===== config.mk =====
export PLATFORM = ihp-sg13g2
export DESIGN_NAME = mem_bus_arbiter
export DESIGN_NICKNAME = d
export VERILOG_FILES = /design/src/rtl/memarb_pkg.sv /design/src/rtl/memarb_rr_pick.sv /design/src/rtl/mem_bus_arbiter.sv
export SDC_FILE = /design/constraint.sdc
export NUM_CORES = 1
export LEC_CHECK = 0
export BUFFER_PORTS_ARGS = -buffer_cell sg13g2_buf_2
export CAP_MARGIN = 10
export CORE_MARGIN = 18
export CORE_UTILIZATION = 50
export CTS_BUF_LIST = sg13g2_buf_8
export DETAILED_ROUTE_END_ITERATION = 6
export PLACE_DENSITY = 0.84
export SYNTH_ARGS = -nofsm -noshare
export SYNTH_HDL_FRONTEND = slang
export SYNTH_HIERARCHICAL = 1
export SYNTH_SLANG_ARGS = --single-unit
export TNS_END_PERCENT = 20

===== constraint.sdc =====
create_clock -name clk -period 2.34 [get_ports clk]
set_input_delay 0.351 -clock clk [delete_from_list [all_inputs] [get_ports clk]]
set_output_delay 0.351 -clock clk [all_outputs]
set_load 0.01 [all_outputs]

===== src/rtl/memarb_pkg.sv =====
// Shared types and constants for the memory-port arbiter.
package memarb_pkg;

   // Sequencer states for one memory transaction
   typedef enum logic [1:0] {
      IDLE     = 2'd0,
      ACCESS   = 2'd1,
      COMPLETE = 2'd2
   } memarb_state_t;

   // Port identifiers, also used for the round-robin "last served" flag
   localparam logic PORT_FETCH = 1'b0;
   localparam logic PORT_DATA  = 1'b1;

   // Default bus widths
   localparam int MEMARB_AW = 16;
   localparam int MEMARB_DW = 16;

endpackage


===== src/rtl/memarb_rr_pick.sv =====
// Two-way round-robin pick between the fetch and data requesters.
module memarb_rr_pick
   import memarb_pkg::*;
(
   input  logic f_req,
   input  logic d_req,
   input  logic last,
   output logic gnt_vld,
   output logic gnt_owner
);

   // On a tie the port that was not served last wins, so neither waits twice
   always_comb begin
      gnt_vld   = f_req | d_req;
      gnt_owner = PORT_FETCH;
      if (f_req && d_req) begin
         gnt_owner = (last == PORT_DATA) ? PORT_FETCH : PORT_DATA;
      end else if (d_req) begin
         gnt_owner = PORT_DATA;
      end
   end

endmodule


===== src/rtl/mem_bus_arbiter.sv =====
// Memory-port sequencer/arbiter: grants fetch or data access, drives the
// rd/wr strobes, waits for MFC and returns a one-cycle ack with read data.
// Optional access timeout compiled in with `MEMARB_TIMEOUT_EN.
module mem_bus_arbiter
   import memarb_pkg::*;
#(
   parameter int AW      = MEMARB_AW,
   parameter int DW      = MEMARB_DW,
   parameter int TIMEOUT = 15
) (
   input  logic          clk,
   input  logic          reset,
   input  logic          f_req,
   input  logic [AW-1:0] f_addr,
   output logic          f_ack,
   input  logic          d_req,
   input  logic          d_we,
   input  logic [AW-1:0] d_addr,
   input  logic [DW-1:0] d_wdata,
   output logic          d_ack,
   output logic [DW-1:0] rdata,
   output logic          err,
   output logic          busy,
   output logic [AW-1:0] mem_addr,
   output logic [DW-1:0] mem_wdata,
   output logic          mem_rd,
   output logic          mem_wr,
   input  logic [DW-1:0] mem_rdata,
   input  logic          mfc
);

   memarb_state_t state_q, state_d;
   logic          last_q, last_d;
   logic          owner_q, owner_d;
   logic          we_q, we_d;
   logic          f_ack_q, f_ack_d;
   logic          d_ack_q, d_ack_d;
   logic          busy_q, busy_d;
   logic          mem_rd_q, mem_rd_d;
   logic          mem_wr_q, mem_wr_d;
   logic [AW-1:0] mem_addr_q, mem_addr_d;
   logic [DW-1:0] mem_wdata_q, mem_wdata_d;
   logic [DW-1:0] rdata_q, rdata_d;
   logic          gnt_vld, gnt_owner;

`ifdef MEMARB_TIMEOUT_EN
   localparam int CNT_W = $clog2(TIMEOUT + 1);
   logic [CNT_W-1:0] cnt_q, cnt_d;
   logic             err_q, err_d;
`endif

   memarb_rr_pick u_pick (
      .f_req     (f_req),
      .d_req     (d_req),
      .last      (last_q),
      .gnt_vld   (gnt_vld),
      .gnt_owner (gnt_owner)
   );

   // Next-state and registered-output logic for the transaction sequencer
   always_comb begin
      state_d     = state_q;
      last_d      = last_q;
      owner_d     = owner_q;
      we_d        = we_q;
      f_ack_d     = 1'b0;
      d_ack_d     = 1'b0;
      mem_rd_d    = mem_rd_q;
      mem_wr_d    = mem_wr_q;
      mem_addr_d  = mem_addr_q;
      mem_wdata_d = mem_wdata_q;
      rdata_d     = rdata_q;
`ifdef MEMARB_TIMEOUT_EN
      cnt_d       = cnt_q;
      err_d       = 1'b0;
`endif
      unique case (state_q)
         IDLE: begin
            if (gnt_vld) begin
               state_d     = ACCESS;
               owner_d     = gnt_owner;
               we_d        = (gnt_owner == PORT_DATA) && d_we;
               mem_addr_d  = (gnt_owner == PORT_DATA) ? d_addr : f_addr;
               mem_wdata_d = ((gnt_owner == PORT_DATA) && d_we) ? d_wdata : '0;
               mem_rd_d    = !((gnt_owner == PORT_DATA) && d_we);
               mem_wr_d    = (gnt_owner == PORT_DATA) && d_we;
`ifdef MEMARB_TIMEOUT_EN
               cnt_d       = '0;
`endif
            end
         end
         ACCESS: begin
            if (mfc) begin
               state_d  = COMPLETE;
               last_d   = owner_q;
               mem_rd_d = 1'b0;
               mem_wr_d = 1'b0;
               rdata_d  = we_q ? '0 : mem_rdata;
               f_ack_d  = (owner_q == PORT_FETCH);
               d_ack_d  = (owner_q == PORT_DATA);
            end
`ifdef MEMARB_TIMEOUT_EN
            // The cycle that would bring the count to TIMEOUT aborts instead
            else if (cnt_q == CNT_W'(TIMEOUT - 1)) begin
               state_d  = COMPLETE;
               last_d   = owner_q;
               mem_rd_d = 1'b0;
               mem_wr_d = 1'b0;
               rdata_d  = '0;
               err_d    = 1'b1;
               f_ack_d  = (owner_q == PORT_FETCH);
               d_ack_d  = (owner_q == PORT_DATA);
            end else begin
               cnt_d = cnt_q + 1'b1;
            end
`endif
         end
         COMPLETE: begin
            state_d = IDLE;
         end
         default: begin
            state_d = IDLE;
         end
      endcase
      busy_d = (state_d != IDLE);
   end

   // State and output registers, all cleared asynchronously
   always_ff @(posedge clk or negedge reset) begin
      if (!reset) begin
         state_q     <= IDLE;
         last_q      <= PORT_DATA;
         owner_q     <= PORT_FETCH;
         we_q        <= 1'b0;
         f_ack_q     <= 1'b0;
         d_ack_q     <= 1'b0;
         busy_q      <= 1'b0;
         mem_rd_q    <= 1'b0;
         mem_wr_q    <= 1'b0;
         mem_addr_q  <= '0;
         mem_wdata_q <= '0;
         rdata_q     <= '0;
      end else begin
         state_q     <= state_d;
         last_q      <= last_d;
         owner_q     <= owner_d;
         we_q        <= we_d;
         f_ack_q     <= f_ack_d;
         d_ack_q     <= d_ack_d;
         busy_q      <= busy_d;
         mem_rd_q    <= mem_rd_d;
         mem_wr_q    <= mem_wr_d;
         mem_addr_q  <= mem_addr_d;
         mem_wdata_q <= mem_wdata_d;
         rdata_q     <= rdata_d;
      end
   end

`ifdef MEMARB_TIMEOUT_EN
   // Access-cycle counter and abort flag for the timeout path
   always_ff @(posedge clk or negedge reset) begin
      if (!reset) begin
         cnt_q <= '0;
         err_q <= 1'b0;
      end else begin
         cnt_q <= cnt_d;
         err_q <= err_d;
      end
   end

   assign err = err_q;
`else
   assign err = 1'b0;
`endif

   assign f_ack     = f_ack_q;
   assign d_ack     = d_ack_q;
   assign busy      = busy_q;
   assign mem_rd    = mem_rd_q;
   assign mem_wr    = mem_wr_q;
   assign mem_addr  = mem_addr_q;
   assign mem_wdata = mem_wdata_q;
   assign rdata     = rdata_q;

endmodule


# == Word level (Yosys, flattened, before mapping) ==
# Index checks and enable logic that the tools add are counted.
# word_totals
regBits,58
inputBits,70
out_inout_bits,54
wordCells,44
# op_classes
eq_ne,3
n_mux,18
bitwise,2
n_reduce_logical,9
# op_table
op,count
$mux W16,3
$mux W1,10
$mux W2,2
$ne A2 B2 Y1 const B,2
$pmux W1 S2,2
$pmux W2 S2,1
$reduce_and A2 Y1,2
$reduce_bool A2 Y1,2
$reduce_and A3 Y1,1
$eq A2 B1 Y1 const B,1
$logic_and A1 B1 Y1,2
$logic_not A2 Y1,1
$logic_not A1 Y1,1
$not A1 Y1,1
$or A1 B1 Y1,1

# == Logic depth before layout (Yosys ltp) ==
# Gate-level depths: netlist of the first run.
# logic_depth
depth_word,6
mapped_depth,8
ltp_nobuf,5

# == Hierarchy ==
# The synthesis of the first run kept the hierarchy.
# by_module_without_submodules
module,n_inst,cells_each,area_per_inst_um2,seq_area_each_um2
mem_bus_arbiter,1,227,4632.1,2841.4
memarb_rr_pick,1,3,23.6,0.0

# == Least setup slack after synthesis of the first run ==
# OpenSTA, ideal clock, no wires.
# synth_path
path_type,input port to flip-flop
start,input port d_req
end,"register mem_wdata_q[0], in the netlist mem_wdata[0]"
setup_ns,0.126
t_arrival_ns,0.992
t_required_ns,2.214
setup_slack_ns,1.222
cell_stages,8
path_buffers,3
path_cell_list,inv_1 > a21oi_1 > buf_8 > and2_1 > nand3_1 > buf_4 > buf_8 > o21ai_1
# synth_via
elab_chain_len,4
elab_cells_between_ends,7
cone_classes,mux (3); bitwise (1); reduce/logical (3)
# synth_rtl
item,line_no,rtl
from (decl),mem_bus_arbiter.sv:16,"input logic d_req,"
$mux W1 / $logic_and A1 B1 Y1 (equally long branches),"memarb_rr_pick.sv:18, memarb_rr_pick.sv:16",
$mux W1 (*),memarb_rr_pick.sv:16,if (f_req && d_req) begin
via gnt_owner,mem_bus_arbiter.sv:44,"logic gnt_vld, gnt_owner;"
$logic_and A1 B1 Y1 (*),mem_bus_arbiter.sv:84,mem_wdata_d = ((gnt_owner == PORT_DATA) && d_we) ? d_wdata : '0;
$mux W16 (*),mem_bus_arbiter.sv:84,
to (signal assigned),mem_bus_arbiter.sv:154,mem_wdata_q <= mem_wdata_d;
to (decl),mem_bus_arbiter.sv:42,"logic [DW-1:0] mem_wdata_q, mem_wdata_d;"
# Mark *: on every way through the listed nets, which the timed path passes. The rest lies on a longest branch.
# A chain may end at the register's enable or synchronous reset.

# == Final worst setup path of the first run ==
# layout_path
start,register state_q[1]
end,"register rdata_q[13], in the netlist rdata[13]"
# layout_via
elab_chain_len,2
# layout_rtl
item,line_no,rtl
from (decl),mem_bus_arbiter.sv:32,"memarb_state_t state_q, state_d;"
from (signal assigned),mem_bus_arbiter.sv:144,state_q <= state_d;
$eq A2 B1 Y1,mem_bus_arbiter.sv:77,unique case (state_q)
$reduce_and A2 Y1 (no line),-,
to (signal assigned),mem_bus_arbiter.sv:155,rdata_q <= rdata_d;
to (decl),mem_bus_arbiter.sv:43,"logic [DW-1:0] rdata_q, rdata_d;"
# Every way passes these cells.

==> results of run 1 <==
[logic make-up after synthesis]
group,after synthesis
flops,58
compound gates,56
simple gates,44
buf+inv,38
mux,33
other cells,1
[layer usage]
metal / GRT usage (%) / part of all wire [%]
Metal4: 0.271 / 1.6
Metal3: 11.3 / 43
Metal5: 0 / 0
Metal2: 21.0 / 55
[layout by cell type, fill, tap and decap left out, drive strengths merged]
cell,synthesis,routed
nand2b,2,2
buf,16,166
nor2,5,5
nand2,32,32
o21ai,51,51
dfrbpq,58,58
nand3b,1,1
tielo,1,1
nand3,1,1
or2,1,1
inv,22,28
a21oi,4,4
nor2b,1,1
and2,1,1
mux2,33,33
a22oi,1,1
[worst paths after layout]
kind	from	to	slack (ps)	cells past startpoint
worst max-delay path	state_q[1]$_DFF_PN0_	rdata[13]$_DFFE_PN0P_	990	7
min in group asynchronous	reset	mem_wdata[10]$_DFFE_PN0P_	350	1
max in group asynchronous	reset	rdata[7]$_DFFE_PN0P_	1370	4
worst min register to register	owner_q$_DFFE_PN0P_	f_ack$_DFF_PN0_	270	1
worst max register to register	state_q[1]$_DFF_PN0_	rdata[13]$_DFFE_PN0P_	990	7
worst min-delay path	owner_q$_DFFE_PN0P_	f_ack$_DFF_PN0_	270	1
[power groups by stage]
stage / logic, uW / clock network [uW] / registers, uW
floorplan: 494 / 0 / 2090
global placement: 909 / 0 / 2030
detailed placement: 939 / 0 / 2040
CTS: 942 / 818 / 2030
global route: 1020 / 866 / 2060
finish: 923 / 809 / 2030
[flip-flops by register name, summed over array words and instances (netlist names)]
name       cells
busy           1
d_ack          1
f_ack          1
last_q         1
mem_addr      16
mem_rd         1
mem_wdata     16
mem_wr         1
owner_q        1
rdata         16
state_q        2
we_q           1
[area by class of cell]
class / instances / area share [%]
Clock buffer: 17 / 6.51
Tie cell: 1 / 0.118
Sequential cell: 58 / 46.1
Inverter: 22 / 1.94
Clock inverter: 6 / 0.530
Multi-Input combinational cell: 133 / 23.6
Timing Repair Buffer: 149 / 21.2
[through the flow]
step	setup slack (ps)	power [uW]
2_1_floorplan	1220	2580
3_3_place_gp	930	2940
3_5_place_dp	857	2980
4_1_cts	983	3790
5_1_grt	872	3950
6_report	993	3760
[worst max-delay path, delay by kind of cell, from the launching register on]
kind,cells,cell delay (ps)
DFF,1,240
AOI/OAI and AO/OA,1,50
buffers and inverters,4,680
and+or+nand+nor,2,240
==> impl_metrics.csv, run 1 <==
group,metric,value,unit
finish,fill_cells,406,
clock_tree,cts_buffers,17,
worst_setup_path,path_max_fanout,8,
clock_tree,ctsResizeCount,0,
finish,instances_no_fill,386,
grt,antenna_found_initial,0,
routing,ant_nets,0,
grt,grt_usage,7.81,%
routing,drt_iter0_drc,119,
worst_setup_path,slowest_stage,"dfrbpq_1",
worst_setup_path,cp-start-kind,"flip-flop",
clock_tree,hold_buffers,0,
pwr,intPower,2890,uW
finish,seq_area,2840,um^2
routing,metal2Wirelength,5320,um
routing,drcViolationCount,0,
yosys,synthTopCellsByCount,"dfrbpq_1 (58), o21ai_1 (51), mux2_1 (33)",
yosys,yosysSeqAreaShare,61.0,%
clock_tree,htreeDepth,4,
worst_setup_path,crit_path_end_kind,"flip-flop",
yosys,syn_area,4660,um^2
worst_setup_path,worstPathArrival,1430,ps
die,start_util,51.3,%
routing,vias,2055,
die,taps,0,
routing,totalWireLength,9620,um
finish,final_core_util,67.9,%
die,die_x,132,um
place,place_congestion,0.545,
finish,final_nets,452,
die,fp-row-count,25,
pwr,cellLeakagePower,0.234,uW
job,max-cap-violations,0,
worst_hold_path,hold_class,"flip-flop to flip-flop",
yosys,synthMostInstantiatedCell,"dfrbpq_1",
timing,slew_headroom,87.8,%
finish,finalInstanceArea,6160,um^2
finish,multiInputGateArea,1450,um^2
yosys,synth_top_area_share,61.0,%
yosys,synth_comb_area_leader,"multiplexers",
place,placed_area,5720,um^2
yosys,ys_ff_latch,58,
die,coreArea,9070,um^2
die,dieArea,17600,um^2
worst_setup_path,path_common_cell,"buf_1",
place,placed_cells,363,
worst_setup_path,required,2430,ps
pwr,power_frac_comb,24.6,%
place,place.port_buffers,122,
outcome,violations,"max-fanout violations",
grt,grt-ovfl-total,0,
yosys,synthTopCellsByArea,"dfrbpq_1 (61%), mux2_1 (13%), o21ai_1 (9.9%)",
pwr,ir_drop,5.80,mV
timing,final_hold_viol_count,0,
timing,finalSetupViolCount,0,
yosys,synthMuxAreaShare,12.9,%
timing,worst_pin_slew,306,ps
worst_setup_path,critPathKind,"flip-flop to flip-flop",
die,ioPinCount,124,
finish,drive_gt1_share,36.5,%
finish,diodes,0,
yosys,syn_avg_cell_area,20.2,um^2
timing,tns,0,ps
routing,vias_per_cell,5.32,
yosys,yosysUniqueCellTypes,22,
finish,area_growth,32.3,%
routing,wl_per_cell,24.9,um
clock_tree,clkTransAtPathRegs,30,ps
worst_setup_path,slowest_delay,240,ps
yosys,yosys.area.top_type,"dfrbpq_1",
clock_tree,post-cts-setup-buffers,0,
clock_tree,root_buffer,"buf_8",
place,dpl.hpwl,7900,um
pwr,clkPwrFrac,21.5,%
yosys,yosys.area_share.simple,7.40,%
pwr,sw_frac_of_total,23.2,%
clock_tree,worstSkewPairLatency,220,ps
grt,grt_max_degree,17,
outcome,status,"finished with violations",
clock_tree,clock_path_buffers,2,
timing,whs,269,ps
yosys,synthFlopType,"dfrbpq_1",
yosys,synth_xor_area_share,0,%
timing,drv_fanout,1,
yosys,synthCells,230,
yosys,synth_compound_area_share,11.0,%
yosys,synth_nets,300,
yosys,yosysWarnings,4,
routing,wl_metal4,156,um
grt,grt_pass1_wl,14600,um
timing,rsz0062_at_grt,"no",
timing,timing.fmax,742,MHz
pwr,switchingPower,871,uW
pwr,power_density,610,nW/um^2
timing,final_max_slew_viol_count,0,
routing,drt_first_pass_iters,4,
timing,finClkSkew,1.61,ps
timing,period_needed,1350,ps
die,die_y,132,um
clock_tree,cts_tree,"done",
pwr,p_seq_share,53.9,%
clock_tree,cts_sinks,58,
routing,dr_wl_metal3,4140,um
worst_setup_path,crit_chain,"buf_1 -> nand3b_1 -> buf_1 -> buf_1 -> buf_1 -> nand2_1 -> o21ai_1",
timing,finalCritPeriodShare,57.6,%
grt,grt_pass1_vias,2170,
No activity file was read; power rests on OpenSTA's default activity.
==> run 2: changes to the inputs <==
ABC_AREA = 1   (was default)
PLACE_DENSITY = 0.83   (was 0.84)
clock period = 1.4 ns   (was 2.34 ns; I/O delays follow)
==> impl_metrics.csv, run 2 <==
group,metric,value,unit
grt,grt_max_degree,17,
grt,antenna_found_initial,0,
clock_tree,ctsResizeCount,0,
clock_tree,root_buffer,"buf_8",
yosys,yosysSeqAreaShare,59.1,%
finish,drive_gt1_share,31.4,%
pwr,finalPower,6310,uW
timing,worst_pin_slew,263,ps
finish,area_growth,34.8,%
die,die_x,134,um
finish,diodes,0,
place,place_congestion,0.532,
routing,totalWireLength,10900,um
yosys,synth_nets,372,
timing,rsz0062_at_grt,"no",
timing,slew_headroom,89.5,%
finish,final_nets,538,
job,max-cap-violations,0,
yosys,syn_area,4810,um^2
finish,fill_cells,447,
yosys,synthMostInstantiatedCell,"nand2_1",
grt,grt_pass1_wl,16500,um
yosys,synthTopCellsByCount,"nand2_1 (118), dfrbpq_1 (58), o21ai_1 (51)",
worst_setup_path,slowest_delay,170,ps
yosys,syn_avg_cell_area,15.9,um^2
grt,busiest_layer,"Metal2",
yosys,yosys.area.top_type,"dfrbpq_1",
routing,wl_per_cell,23.1,um
timing,final_max_slew_viol_count,0,
finish,final_core_util,70.4,%
outcome,status,"finished with violations",
die,coreArea,9210,um^2
grt,grtUsagemetal4,0.0790,%
timing,finalCritPeriodShare,73.4,%
yosys,synth_top_area_share,59.1,%
pwr,ir_drop,16.8,mV
finish,final_common_cell,"buf_2",
die,taps,0,
yosys,synthTopCellsByArea,"dfrbpq_1 (59%), nand2_1 (18%), o21ai_1 (9.6%)",
clock_tree,clock_path_buffers,2,
clock_tree,cts_tree,"done",
worst_setup_path,cp-start-kind,"flip-flop",
die,fp-row-count,25,
grt,gr-usage-metal3,12.6,%
yosys,synthFlopType,"dfrbpq_1",
timing,timing.fmax,974,MHz
clock_tree,worstSkewPairLatency,220,ps
yosys,synthCells,302,
die,start_util,52.2,%
worst_setup_path,path_max_fanout,8,
routing,ant_nets,0,
grt,grt_pass1_vias,2473,
timing,finalSetupViolCount,0,
grt,grt_usage,8.52,%
die,die_y,134,um
yosys,yosysUniqueCellTypes,16,
routing,vias_per_cell,5.23,
pwr,cellLeakagePower,0.214,uW
timing,drv_fanout,1,
routing,drt_first_pass_iters,6,
place,dpl.hpwl,8870,um
routing,drcViolationCount,0,
place,place.port_buffers,122,
finish,layout_common_cells,"buf_2 (124), nand2_1 (118), dfrbpq_1 (58)",
pwr,power_density,975,nW/um^2
clock_tree,clkTransAtPathRegs,30,ps
clock_tree,htreeDepth,4,
worst_setup_path,slowest_stage,"dfrbpq_1",
timing,final_hold_viol_count,0,
routing,vias,2470,
worst_setup_path,required,1490,ps
outcome,violations,"max-fanout violations",
worst_setup_path,critPathKind,"flip-flop to flip-flop",
yosys,ys_ff_latch,58,
worst_setup_path,crit_path_end_kind,"flip-flop",
timing,period_needed,1030,ps
worst_setup_path,path_common_cell,"buf_1",
worst_setup_path,worstPathArrival,1110,ps
clock_tree,post-cts-setup-buffers,0,
die,dieArea,18000,um^2
clock_tree,cts_buffers,17,
timing,tns,0,ps
worst_setup_path,crit_chain,"inv_1 -> a21oi_2 -> buf_1 -> buf_1 -> nand3_1 -> o21ai_1",
clock_tree,cts_sinks,58,
yosys,yosysWarnings,4,
grt,grt-ovfl-total,0,
die,ioPinCount,124,
timing,finClkSkew,3.08,ps
clock_tree,hold_buffers,0,
worst_hold_path,hold_class,"primary input to flip-flop",
routing,drt_iter0_drc,160,
grt,use_metal2,22.7,%
[run 2: changes by cell type in the layout (fill, tap and decap cells not counted), sizes merged, moves of 2 or more]
cell / delta
buf: +20
mux2: -33
nand2: +86
inv: +2
nor2: -3
nand3: +19
[run 2: path summary, 6_finish.rpt]
path	start	end	slack (ps)	depth (start not counted)
setup / recovery	last_q$_DFFE_PN1P_	mem_wdata[12]$_DFFE_PN0P_	370	6
hold / removal	mfc	state_q[0]$_DFF_PN0_	150	2
setup reg to reg	last_q$_DFFE_PN1P_	mem_wdata[12]$_DFFE_PN0P_	370	6
hold reg to reg	owner_q$_DFFE_PN0P_	f_ack$_DFF_PN0_	260	1
max in group asynchronous	reset	rdata[9]$_DFFE_PN0P_	720	3
min in group asynchronous	reset	mem_rd$_DFFE_PN0P_	240	1
[run 2: kinds of logic (layout without fill, tap and decap cells)]
group,count (synthesis),after routing,synth area share (%)
buffers and inverters,46,216,7.85
and+or+nand+nor,143,143,22.6
other,1,1,0.151
AOI/OAI and AO/OA,54,54,10.3
DFF,58,58,59.1
[run 2: cell type report]
cell class / count / area, um^2 / share of cell area [%]
multi-input cells: 197 / 1580 / 24.4
repair buffers: 169 / 1480 / 22.8
clock inverters: 6 / 32.7 / 0.504
tie cells: 1 / 7.26 / 0.112
flip-flops and latches: 58 / 2840 / 43.9
inverters: 24 / 140 / 2.16
clock buffers: 17 / 401 / 6.19
[run 2: layer usage]
metal	routed length, um	share of wire, %
Metal2	6100	56
Metal3	4510	41
Metal4	284	2.6
Metal5	0	0
[run 2: per-stage QoR]
step / std cells / setup slack [ps] / hold WS, ps / area, um^2
final: 472 / 373 / 148 / 6480
after global routing: 472 / 267 / 146 / 6480
after global placement: 449 / 322 / 239 / 6050
after floorplan: 302 / 607 / 232 / 4810
after detailed placement: 449 / 278 / 252 / 6050
after CTS: 472 / 356 / 142 / 6480
[run 2: power breakdown]
group          switching (uW)  internal [uW]
clock                     466            892
combinational             923            675
sequential                205           3150
total                    1590           4720
[run 2: critical path, delay by kind of cell (launching register included)]
family                 cells  cell delay (ps)
DFF                        1              170
buffers and inverters      3              330
and+or+nand+nor            1              110
AOI/OAI and AO/OA          2              270
